--- config.mk ---
export PLATFORM = asap7
export DESIGN_NAME = ws2812_ram_arb
export DESIGN_NICKNAME = d
export VERILOG_FILES = /design/src/rtl/ws2812_ram_arb.sv
export SDC_FILE = /design/constraint.sdc
export NUM_CORES = 1
export LEC_CHECK = 0
export BUFFER_PORTS_ARGS = -buffer_cell BUFx2_ASAP7_75t_R
export CAP_MARGIN = 20
export CORE_ASPECT_RATIO = 0.8
export CORE_MARGIN = 0.5
export CORE_UTILIZATION = 47
export CORNER = TC
export CTS_BUF_LIST = BUFx8_ASAP7_75t_R
export DETAILED_ROUTE_END_ITERATION = 7
export PLACE_DENSITY = 0.8
export SYNTH_ARGS = -nofsm -noshare
export SYNTH_HDL_FRONTEND = slang
export SYNTH_SLANG_ARGS = --single-unit
--- constraint.sdc ---
# times in ps, capacitances in fF
create_clock -name clk_in -period 250 [get_ports clk_in]
set_input_delay 25 -clock clk_in [delete_from_list [all_inputs] [get_ports clk_in]]
set_output_delay 25 -clock clk_in [all_outputs]
set_load 3 [all_outputs]
--- src/rtl/ws2812_ram_arb.sv ---
// ws2812_ram_arb: shares the single-port LED RAM between one host writer and NUM_CH channel readers.
// Defining WS2812_ARB_STATS_EN adds a write/read conflict counter (stat_clr_in, conf_cnt_out).
module ws2812_ram_arb #(
  parameter int CH_BITS      = 2,
  parameter int WR_BURST_MAX = 4,
  parameter int NUM_CH       = 1 << CH_BITS,
  parameter int AW           = CH_BITS + 6
) (
  input  logic                clk_in,
  input  logic                rst_n_in,
  input  logic                wr_req_in,
  input  logic [AW-1:0]       wr_addr_in,
  input  logic [31:0]         wr_data_in,
  output logic                wr_ack_out,
  input  logic [NUM_CH-1:0]   rd_req_in,
  input  logic [NUM_CH*6-1:0] rd_addr_in,
  output logic [NUM_CH-1:0]   rd_ack_out,
  output logic [31:0]         rd_data_out,
`ifdef WS2812_ARB_STATS_EN
  input  logic                stat_clr_in,
  output logic [15:0]         conf_cnt_out,
`endif
  output logic                ram_wr_en_out,
  output logic                ram_rd_en_out,
  output logic [AW-1:0]       ram_addr_out,
  output logic [31:0]         ram_wr_data_out,
  input  logic [31:0]         ram_rd_data_in
);
  typedef enum logic [1:0] {IDLE, ACCESS, DONE} state_t;
  state_t             state_q;
  logic [CH_BITS-1:0] ptr_q, ch_q, rr_sel, idx;
  logic [3:0]         cnt_q;
  logic               wr_q, rd_pend, wr_gnt;
  logic [5:0]         rd_idx;
  // Search from ptr+1 upward; iterating downward lets the nearest requester win.
  always_comb begin
    rr_sel = '0;
    idx    = '0;
    for (int i = NUM_CH; i >= 1; i--) begin
      idx = ptr_q + CH_BITS'(i);
      if (rd_req_in[idx]) rr_sel = idx;
    end
    rd_idx  = rd_addr_in[6*int'(rr_sel) +: 6];
    rd_pend = |rd_req_in;
    wr_gnt  = wr_req_in && (!rd_pend || cnt_q < 4'(WR_BURST_MAX));
  end
  always_ff @(posedge clk_in or negedge rst_n_in)
    if (!rst_n_in) begin
      state_q         <= IDLE;
      ptr_q           <= CH_BITS'(NUM_CH - 1);
      cnt_q           <= '0;
      ch_q            <= '0;
      wr_q            <= 1'b0;
      wr_ack_out      <= 1'b0;
      rd_ack_out      <= '0;
      rd_data_out     <= '0;
      ram_wr_en_out   <= 1'b0;
      ram_rd_en_out   <= 1'b0;
      ram_addr_out    <= '0;
      ram_wr_data_out <= '0;
    end else begin
      wr_ack_out    <= 1'b0;
      rd_ack_out    <= '0;
      ram_wr_en_out <= 1'b0;
      ram_rd_en_out <= 1'b0;
      case (state_q)
        IDLE:
          if (wr_gnt) begin
            state_q         <= ACCESS;
            wr_q            <= 1'b1;
            ram_wr_en_out   <= 1'b1;
            ram_addr_out    <= wr_addr_in;
            ram_wr_data_out <= wr_data_in;
            cnt_q           <= rd_pend ? cnt_q + 4'd1 : 4'd0;
          end else if (rd_pend) begin
            state_q       <= ACCESS;
            wr_q          <= 1'b0;
            ch_q          <= rr_sel;
            ptr_q         <= rr_sel;
            cnt_q         <= '0;
            ram_rd_en_out <= 1'b1;
            ram_addr_out  <= {rr_sel, rd_idx};
          end
        ACCESS: state_q <= DONE;
        default: begin
          state_q <= IDLE;
          if (wr_q) wr_ack_out <= 1'b1;
          else begin
            rd_ack_out  <= NUM_CH'(1) << ch_q;
            rd_data_out <= ram_rd_data_in;
          end
        end
      endcase
    end
`ifdef WS2812_ARB_STATS_EN
  always_ff @(posedge clk_in or negedge rst_n_in)
    if (!rst_n_in) conf_cnt_out <= '0;
    else if (stat_clr_in) conf_cnt_out <= '0;
    else if (state_q == IDLE && wr_req_in && rd_pend && conf_cnt_out != 16'hFFFF)
      conf_cnt_out <= conf_cnt_out + 16'd1;
`endif
endmodule

# Word-level counts from Yosys, hierarchy flattened
# Cells that the tools add are included.
# classes
n_addsub,4
mul,1
div_mod_pow,0
order_cmp,5
eq_ne,2
shift,2
n_mux,31
bitwise_logic,3
reduce_logical,11
# ops
operator,n
variable part select 24 x 6 -> 6 bit,1
2-to-1 mux 4 bit,5
2-to-1 mux 8 bit,2
2-to-1 mux 1 bit,13
less-than comparator 2 x 3 -> 1 bit (second input constant),4
2-to-1 mux 2 bit,6
binary-select mux 1 bit (select 2 bit),4
AND reduction 2 bit,3
adder 2 bit (second input constant),2
adder 4 x 1 -> 4 bit (second input constant),1
less-than comparator 4 x 3 -> 1 bit (second input constant),1
multiplier 2 x 2 -> 4 bit (first input constant),1
one-hot mux 2 bit (2 select lines),1
OR reduction 4 bit,1
<< shifter 1 x 2 -> 4 bit (first input constant),1
!= test 3 bit (second input constant),1
NOT 1 bit,3
AND reduction 3 bit,1
adder 2 x 1 -> 2 bit (second input constant),1
== test 2 x 1 -> 1 bit (second input constant),1
zero test 2 bit,1
nonzero test 2 bit,1
OR reduction 2 bit,1
logical AND 1 bit,1
other kinds (2),2
# word_totals
register_bits,90
latchBits,0
ram_bits,0
rom_bits,0
inputBits,103
output_inout_bits,79
word_cells,71
n_memories,0

# Longest topological paths before layout
# Gate-level depths: netlist (run 1).
# logic_depth
ltp_word,10
ltp_mapped,9
ltp_nobuf,8

# Worst setup path before layout (run 1)
# No wires, ideal clock.
# synth_path
path_type,flip-flop to flip-flop
from,register state_q[1]
to,register ram_addr_out[5]
setup_ps,22.9
arrival_ps,252.6
t_required_ps,227.1
slack_ps,-25.5
stages_incl_launch_ff,9
path_buffers,0
period_less_slack_ps,275.5
path_cell_list,DFFASRHQNx1 -> AND2x2 -> OAI21x1 -> INVx3 -> NAND2x2 -> INVx4 -> AND3x2 -> OA211x2 -> NOR3x2
# synth_between
elab_chain_cells,2
# synth_lines
item,line_no,text
from (decl),30,state_t state_q;
from (signal assigned),49,state_q <= IDLE;
from (signal assigned),69,state_q <= ACCESS;
from (signal assigned),76,state_q <= ACCESS;
zero test 2 bit,66,case (state_q)
AND reduction 2 bit (no line),-,
to (signal assigned),72,ram_addr_out <= wr_addr_in;
to (signal assigned),82,"ram_addr_out <= {rr_sel, rd_idx};"
to (decl),25,"output logic [AW-1:0] ram_addr_out,"
# Every way passes these cells.
# A chain may end at the register's enable or synchronous reset.

# Worst setup path in the final report (run 1)
# layout_path
from,register ptr_q[1]
to,register ram_addr_out[4]
# layout_between
elab_chain_cells,10
elab_cells_between_ends,19
classes_between,add/sub: 3; mul: 1; shift: 1; mux: 14
# layout_lines
item,line_no,text
from (decl),31,"logic [CH_BITS-1:0] ptr_q, ch_q, rr_sel, idx;"
from (signal assigned),50,ptr_q <= CH_BITS'(NUM_CH - 1);
from (signal assigned),79,ptr_q <= rr_sel;
adder 2 bit / binary-select mux 1 bit (select 2 bit) (equally long branches),"40, 41",
binary-select mux 1 bit (select 2 bit) / 2-to-1 mux 1 bit (equally long branches),41,if (rd_req_in[idx]) rr_sel = idx;
2-to-1 mux 1 bit (not written as such) / 2-to-1 mux 2 bit (equally long branches),41,
2-to-1 mux 2 bit (2 in series),41,
2-to-1 mux 2 bit *,41,
multiplier 2 x 2 -> 4 bit *,43,rd_idx = rd_addr_in[6*int'(rr_sel) +: 6];
variable part select 24 x 6 -> 6 bit *,43,
2-to-1 mux 8 bit *,75,end else if (rd_pend) begin
2-to-1 mux 8 bit *,68,if (wr_gnt) begin
# Mark *: on every way between the ends. The rest lies on a longest branch, timed or not. The select of a mux whose other input is x is not followed.

==> PnR_summary.wiki, run 1 <==
{| class="wikitable"
! Metric !! Value
|-
| Register clock-pin slew on the reported worst setup and hold paths || 17 ps
|-
| Via density per instance || 6.241
|-
| Global placer's final weighted congestion || 0.5931
|-
| Growth of design area from synthesis to finish || 42.53%
|-
| Worst Tran Pin Value || 137.8 ps
|-
| M4 usage || 0.05243
|-
| Data arrival at the endpoint of the critical path || 294 ps
|-
| Post-Synthesis Cells || 446
|-
| Clock buffers created by TritonCTS || 9
|-
| Kind of start point of the critical path || flip-flop
|-
| Top cell by count, worst path || AO21x1
|-
| Final routed wire length divided by cell count || 1.686 um
|-
| TritonCTS Sinks || 89
|-
| Final setup violation count || 5
|-
| Initial standard-cell utilization of the core || 0.4864
|-
| HPWL reported at the end of detailed placement || 1056 um
|-
| Setup slack after placement || -19.46 ps
|-
| Failing checks || negative setup slack
|-
| Deepest clock path buffer count || 2
|-
| Horizontal die dimension || 13.86 um
|-
| Sequential-to-total area share from yosys stat || 0.5426
|-
| Clock tree from TritonCTS || built
|-
| Switching power || 0.0009185 W
|-
| Die extent in y || 11.29 um
|-
| Count of vias placed by the detailed router || 5174
|-
| Detailed-router iteration count before antenna repair || 4
|-
| Final Skew || 3.118 ps
|-
| Category of cells accounting for the largest share of critical-path delay || compound AO/OA/AOI/OAI gates
|-
| DRC errors left || 0
|-
| Relative contribution of combinational cells to total power || 0.545
|-
| Clock insertion delay at the later pin of the skew report || 55 ps
|-
| Pwr per Cell Area || 26550 mW/mm2
|-
| Max Freq || 3884 MHz
|-
| Worst endpoint required time || 286 ps
|-
| Share of layout cells above drive strength 1 || 0.4146
|-
| PnR worst setup slack || -7.476 ps
|-
| Number of antenna repair diodes || 0
|-
| Die area || 156.5 um2
|-
| Number of nets with antenna violations after detailed routing || 0
|-
| Most used DFF post-synth || DFFASRHQNx1
|-
| Most used routing layer || M2
|-
| Sequential fraction of design power || 0.326
|-
| Type of the worst min-delay path || input pin to flip-flop
|-
| Avg Cell Area, Syn || 0.1394 um2
|-
| Largest fanout of any net on the critical path || 10
|-
| Slew headroom || 0.5692
|-
| Count of standard-cell rows || 37
|-
| Category of the worst setup path capture point || flip-flop
|-
| Async SR Flop Fraction || 1.000
|-
| GRT overflow || 0
|-
| Min Tclk post-route || 257.5 ps
|-
| RSZ-0062 raised after global routing || yes
|-
| H-tree level count || 3
|-
| Most common library cell in the layout ignoring fill and taps || BUFx2
|-
| Max stage delay on crit path || 77 ps
|-
| Power Total || 0.002353 W
|-
| GRT M2 Usage || 0.2432
|-
| Run status || finished, violations left
|-
| Synth cell types || 33
|-
| Worst voltage drop across the vdd grid || 7.076 mV
|-
| Internal power component || 0.001435 W
|-
| Cell area after synthesis || 62.18 um2
|-
| Flip-flop and latch count after synthesis || 89
|-
| Final Net Count || 853
|-
| Leakage power || 63.99 nW
|-
| Clk pwr share || 0.128
|-
| Period utilization || 1.030
|-
| Worst-path cell with the longest stage delay || DFFASRHQNx1
|-
| Synthesis warning total || 1
|-
| Total routed wirelength || 1398 um
|-
| Number of top-level design ports || 182
|-
| CTS root buf || BUFx8
|-
| GR M3 Demand/Resource || 0.2182
|-
| Net switching share of the total power || 0.3903
|-
| Port Buf Inserts || 181
|-
| Overall global routing resource usage || 0.1113
|-
| Commonest cells after routing, fill and taps aside || 187 x BUFx2, 101 x INVx1, 89 x DFFASRHQNx1, 89 x TIEHIx1, 84 x AO21x1
|-
| Wire length of the first global-routing pass || 2230 um
|-
| Floorplan core area || 127.9 um2
|-
| Critical setup path kind || flip-flop to flip-flop
|-
| Critical path buffers and inverters || 2
|-
| Final count of hold timing violations || 0
|-
| Number of pins with negative max-slew slack in the final report || 0
|-
| Max-capacitance violation count || 0
|-
| Vias in the first global route || 4962
|-
| Maximum number of pins on one net before global-route repair || 42
|-
| Number of design-rule violations left by the first detailed-router iteration || 96
|-
| Ordered cell list for the critical path || INVx2 > AO21x1 > AO21x2 > BUFx6f > AND3x1 > AO21x1 > AO221x1
|}
## stage by stage
stage	cells	cell area (um2)	hold slack, ps	TNS (ps)	utilization
floorplan	534	68.34	-1.668	-202.9	-
global placement	800	84.62	49.78	-408.2	0.6619
detailed placement	800	84.62	49.59	-609.7	0.6619
CTS	826	87.99	1.469	-79.77	0.6882
global route	829	88.63	0.08875	-62.64	0.6932
finish	829	88.63	2.500	-29.14	0.6932
## state kept, by name (all words and copies together), names as in the netlist
signal and cells:
ram_rd_en_out 1, ptr_q 2, ram_addr_out 8, rd_ack_out 4, wr_q 1, ch_q 2, cnt_q 3, wr_ack_out 1
state_q 2, rd_data_out 32, ram_wr_en_out 1, ram_wr_data_out 32
## per-layer routing
layer,up-vias,part of all wire,wire [um]
M7,-,0,0
M3,431,0.46,638
M4,101,0.14,193
M2,2696,0.35,487
M1,1946,-,-
M5,0,0.057,79
M6,0,0,0
## cells in the mapped netlist (2+ instances only)
master       number  area (um2)
OA211x2           2      0.2333
AND3x1           41       3.587
OAI21x1           8      0.9331
OR2x2             3      0.2624
DFFASRHQNx1      89       33.74
BUFx3             2      0.1750
AO21x1           86       7.523
NAND2x1           6      0.5249
BUFx6f            2      0.2916
AOI22x1           2      0.2916
AND4x1            2      0.2041
BUFx2            19       1.385
INVx3             2      0.1458
NOR2x1            3      0.2624
OA21x2           16       1.633
AOI221x1          2      0.4082
OR3x1             3      0.2624
AO32x1            5      0.5832
AND2x2           35       3.062
INVx1           101       4.418
AOI21x1           3      0.3499
AO221x1           3      0.4374
## logic make-up (layout without fill, tap and decap cells)
| logic type | after synthesis | after routing | share of synthesized area |
|---|---|---|---|
| flops | 89 | 89 | 0.5426 |
| other cells | 1 | 89 | 0.0007034 |
| simple gates | 97 | 97 | 0.1416 |
| buf+inv | 127 | 347 | 0.1046 |
| compound gates | 132 | 133 | 0.2106 |
## final cells by class
type	count	area, um2
Fill cell	633	39.22
Sequential cell	89	33.74
Multi-Input combinational cell	230	24.14
Timing Repair Buffer	226	17.57
Inverter	104	4.739
Tie cell	89	3.893
Tap cell	74	2.158
Clock buffer	11	1.925
Clock inverter	5	0.3645
Timing Repair inverter	1	0.1021
## power by group through the flow
stage | Sequential, W | Clock [W] | Combinational, W
after floorplan | 0.000772 | 0 | 0.000918
after CTS | 0.000768 | 0.000304 | 0.00127
final | 0.000768 | 0.000302 | 0.00128
after global routing | 0.000778 | 0.000318 | 0.00134
after global placement | 0.000774 | 0 | 0.00123
after detailed placement | 0.000778 | 0 | 0.00124
## repair_timing
action	in CTS	in global routing
resized for setup	7	9
hold buffers	7	0
setup endpoints to repair	38	39
cloned	2	1
pin swaps	3	12
setup buffers	1	2
hold endpoints to repair	40	0
## tightest hold or removal path: cells and delay by family
family	cells	cell delay (ps)
AOI/OAI and AO/OA	1	17
and+or+nand+nor	1	15
buffers and inverters	1	15
## final timing paths
check	from	endpoint	slack (ps)	depth (start not counted)
max reg2reg	ptr_q[1]	ram_addr_out[4]	-7	7
min	ram_rd_data_in[28]	rd_data_out[28]	2	3
max in group asynchronous	rst_n_in	ram_wr_data_out[7]	148	3
min reg2reg	ch_q[0]	ch_q[0]	67	1
max	ptr_q[1]	ram_addr_out[4]	-7	7
min in group asynchronous	rst_n_in	rd_data_out[16]	5	2
Power figures use the tool's default switching activity.
==> run 2: changes to the inputs <==
--- a/config.mk
+++ b/config.mk
@@ -6,14 +6,14 @@
 export NUM_CORES = 1
 export LEC_CHECK = 0
 export BUFFER_PORTS_ARGS = -buffer_cell BUFx2_ASAP7_75t_R
-export CAP_MARGIN = 20
+export CAP_MARGIN = 10
 export CORE_ASPECT_RATIO = 0.8
 export CORE_MARGIN = 0.5
 export CORE_UTILIZATION = 47
 export CORNER = TC
 export CTS_BUF_LIST = BUFx8_ASAP7_75t_R
 export DETAILED_ROUTE_END_ITERATION = 7
-export PLACE_DENSITY = 0.8
+export PLACE_DENSITY = 0.81
 export SYNTH_ARGS = -nofsm -noshare
 export SYNTH_HDL_FRONTEND = slang
 export SYNTH_SLANG_ARGS = --single-unit
==> run 2 against run 1 <==
Compared with the run above:
- sequential power about the same
- global-route usage rose by 0.54 points
- largest cell class unchanged
- largest power group unchanged
- first-iteration DRC count rose by 11%
- worst setup slack worse by 5.0 ps
- the flow still finishes with violations (negative setup slack)
- final area decreased by 0.13%
- sequential share of layout area up 0.050 points
- utilization shrank 0.091 points
- non-clock buffer count up 2
- combinational power hardly changed
- maximum frequency down 1.9%
==> PnR_summary.wiki, run 2 (synthesis results as in run 1) <==
{| class="wikitable"
! Metric !! Value
|-
| Run status || finished, violations left
|-
| Failing checks || negative setup slack
|-
| Final count of hold timing violations || 0 (unchanged)
|-
| Registers with the most flip-flops || ram_wr_data_out: 32 flops, rd_data_out: 32 flops, ram_addr_out: 8 flops
|-
| Worst voltage drop across the vdd grid || 7.816 mV (+10%)
|-
| Clock insertion delay at the later pin of the skew report || 55 ps (about the same)
|-
| Worst reg2reg endpoint || ram_addr_out[0]
|-
| Critical setup path kind || flip-flop to flip-flop
|-
| Commonest cells after routing, fill and taps aside || 188 x BUFx2, 102 x INVx1, 89 x DFFASRHQNx1, 89 x TIEHIx1, 84 x AO21x1
|-
| Growth of design area from synthesis to finish || 42.34%
|-
| Global placer's final weighted congestion || 0.6036 (+1.8%)
|-
| Final routed wire length divided by cell count || 1.741 um (+3.2%)
|-
| Number of pins with negative max-slew slack in the final report || 0 (unchanged)
|-
| Total routed wirelength || 1445 um (+3.4%)
|-
| Detailed-routed wire length on M4 || 197 um (+2.1%)
|-
| Via density per instance || 6.308 (+1.1%)
|-
| First element of the critical path || ptr_q[1]
|-
| Startpoint of the most critical register-to-register path || ptr_q[1]
|-
| Number of design-rule violations left by the first detailed-router iteration || 107 (+11%)
|-
| Crit. path cell count || 7 (unchanged)
|-
| Die extent in y || 11.29 um (unchanged)
|-
| Clock buffers created by TritonCTS || 9 (unchanged)
|-
| Share of layout cells above drive strength 1 || 0.4140 (-0.0005484)
|-
| HPWL reported at the end of detailed placement || 1077 um (+2.0%)
|-
| Die area || 156.5 um2 (unchanged)
|-
| Number of top-level design ports || 182 (unchanged)
|-
| Initial standard-cell utilization of the core || 0.4864 (unchanged)
|-
| Post-route worst hold slack || 1.402 ps (-1.098 ps)
|-
| Number of nets with antenna violations after detailed routing || 0 (unchanged)
|-
| Max Freq || 3810 MHz (-1.9%)
|-
| Final Net Count || 856 (+0.35%)
|-
| Worst endpoint required time || 287 ps (about the same)
|-
| Pwr per Cell Area || 26480 mW/mm2 (-0.26%)
|-
| Category of cells accounting for the largest share of critical-path delay || compound AO/OA/AOI/OAI gates
|-
| Critical path buffers and inverters || 2 (unchanged)
|-
| Count of vias placed by the detailed router || 5236 (+1.2%)
|-
| Ordered cell list for the critical path || INVx1 > AO21x1 > AO21x2 > BUFx6f > AND3x1 > AO21x1 > AO221x1
|-
| Max stage delay on crit path || 76 ps (about the same)
|-
| GRT overflow || 0 (unchanged)
|-
| Placed cell count || 799 (-0.13%)
|-
| Kind of start point of the critical path || flip-flop
|-
| Number of antenna repair diodes || 0 (unchanged)
|-
| Period utilization || 1.050 (+0.02010)
|-
| Overall global routing resource usage || 0.1167 (+0.005357)
|-
| RSZ-0062 raised after global routing || yes
|-
| CTS root buf || BUFx8
|-
| Most common library cell in the layout ignoring fill and taps || BUFx2
|-
| PnR worst setup slack || -12.50 ps (-5.024 ps)
|-
| H-tree level count || 3 (unchanged)
|-
| Maximum number of pins on one net before global-route repair || 36 (-14%)
|-
| Final Skew || 3.555 ps (+0.4372 ps)
|-
| Wire length of the first global-routing pass || 2335 um (+4.7%)
|-
| Wire length on M2 || 498 um (+2.3%)
|-
| Deepest clock path buffer count || 2 (unchanged)
|-
| Register clock-pin slew on the reported worst setup and hold paths || 16 ps (-2 ps)
|-
| Reg2reg setup slack || -13 ps (-5 ps)
|-
| Vias in the first global route || 5101 (+2.8%)
|-
| Worst-path cell with the longest stage delay || DFFASRHQNx1
|-
| M3 Wirelength || 678 um (+6.3%)
|-
| Min Tclk post-route || 262.5 ps (+5.024 ps)
|-
| Timing endpoint of the critical path || ram_addr_out[0]
|-
| Worst reg2reg path depth || 7 (unchanged)
|-
| DRC errors left || 0 (unchanged)
|-
| TritonCTS Sinks || 89 (unchanged)
|-
| Floorplan core area || 127.9 um2 (unchanged)
|-
| Worst Tran Pin Value || 125.0 ps (-12.87 ps)
|-
| Top cell by count, worst path || AO21x1
|-
| Leakage power || 63.71 nW (-0.44%)
|-
| Largest fanout of any net on the critical path || 5 (-5)
|-
| Clock tree from TritonCTS || built
|-
| Final setup violation count || 7 (+2)
|-
| Horizontal die dimension || 13.86 um (unchanged)
|-
| Port Buf Inserts || 181 (unchanged)
|-
| Slew headroom || 0.6094 (+0.04021)
|-
| Final standard cell count with taps included and fillers excluded || 830 (+0.12%)
|-
| Max-capacitance violation count || 0 (unchanged)
|-
| Data arrival at the endpoint of the critical path || 299 ps (+5 ps)
|-
| Count of standard-cell rows || 37 (unchanged)
|-
| Category of the worst setup path capture point || flip-flop
|-
| Detailed-router iteration count before antenna repair || 4 (unchanged)
|-
| Type of the worst min-delay path || input pin to flip-flop
|}
run 2: worst min-delay path by stage:
stage,startpoint,end,cells after the start
final,rd_addr_in[15],ram_addr_out[3],3
after floorplan,rst_n_in,ptr_q[0],0
after detailed placement,rst_n_in,rd_data_out[26],1
after global placement,rst_n_in,rd_data_out[19],1
after global routing,ram_rd_data_in[8],rd_data_out[8],3
after CTS,rd_addr_in[15],ram_addr_out[3],3
run 2: area by class of cell:
cell class	instances	area (um2)
Clock buffer	10	1.750
Tie cell	89	3.893
Sequential cell	89	33.74
Timing Repair inverter	2	0.1750
Inverter	104	4.724
Tap cell	74	2.158
Clock inverter	4	0.2624
Timing Repair Buffer	228	17.67
Multi-Input combinational cell	230	24.14
Fill cell	679	39.34
run 2: where the power goes:
part           internal, W  switching [W]
clock network     0.000141       0.000139
logic             0.000590       0.000707
registers         0.000692      0.0000747
total              0.00142       0.000921
run 2: worst reg2reg max path, stage by stage (launching register included):
cell and delay, ps:
DFFASRHQNx1 76, INVx1 25, AO21x1 21, AO21x2 31, BUFx6f 23, AND3x1 24, AO21x1 16, AO221x1 30
run 2: repair_timing:
action	in CTS	in global routing
hold endpoints to repair	38	0
resized for setup	12	0
gates cloned	5	0
hold buffers	8	0
setup buffers	4	0
setup endpoints to repair	38	8
pin swaps	4	4
run 2: stage by stage:
stage | utilization | total power [W] | TNS, ps | setup WS [ps] | cell area [um2]
floorplan | - | 0.001690 | -202.9 | -20.07 | 68.34
global placement | 0.6616 | 0.002009 | -601.2 | -18.94 | 84.59
detailed placement | 0.6616 | 0.002026 | -783.6 | -31.56 | 84.59
CTS | 0.6923 | 0.002350 | -42.51 | -10.32 | 88.52
global route | 0.6923 | 0.002427 | -117.1 | -19.47 | 88.52
finish | 0.6923 | 0.002344 | -54.88 | -12.50 | 88.52
run 2: layer usage:
| layer | vias up | share of wire | GRT usage |
|---|---|---|---|
| M1 | 1950 | - | - |
| M2 | 2726 | 0.34 | 0.2634 |
| M3 | 459 | 0.47 | 0.2320 |
| M4 | 101 | 0.14 | 0.04762 |
| M5 | 0 | 0.049 | 0.03280 |
| M6 | 0 | 0 | 0 |
| M7 | - | 0 | 0 |
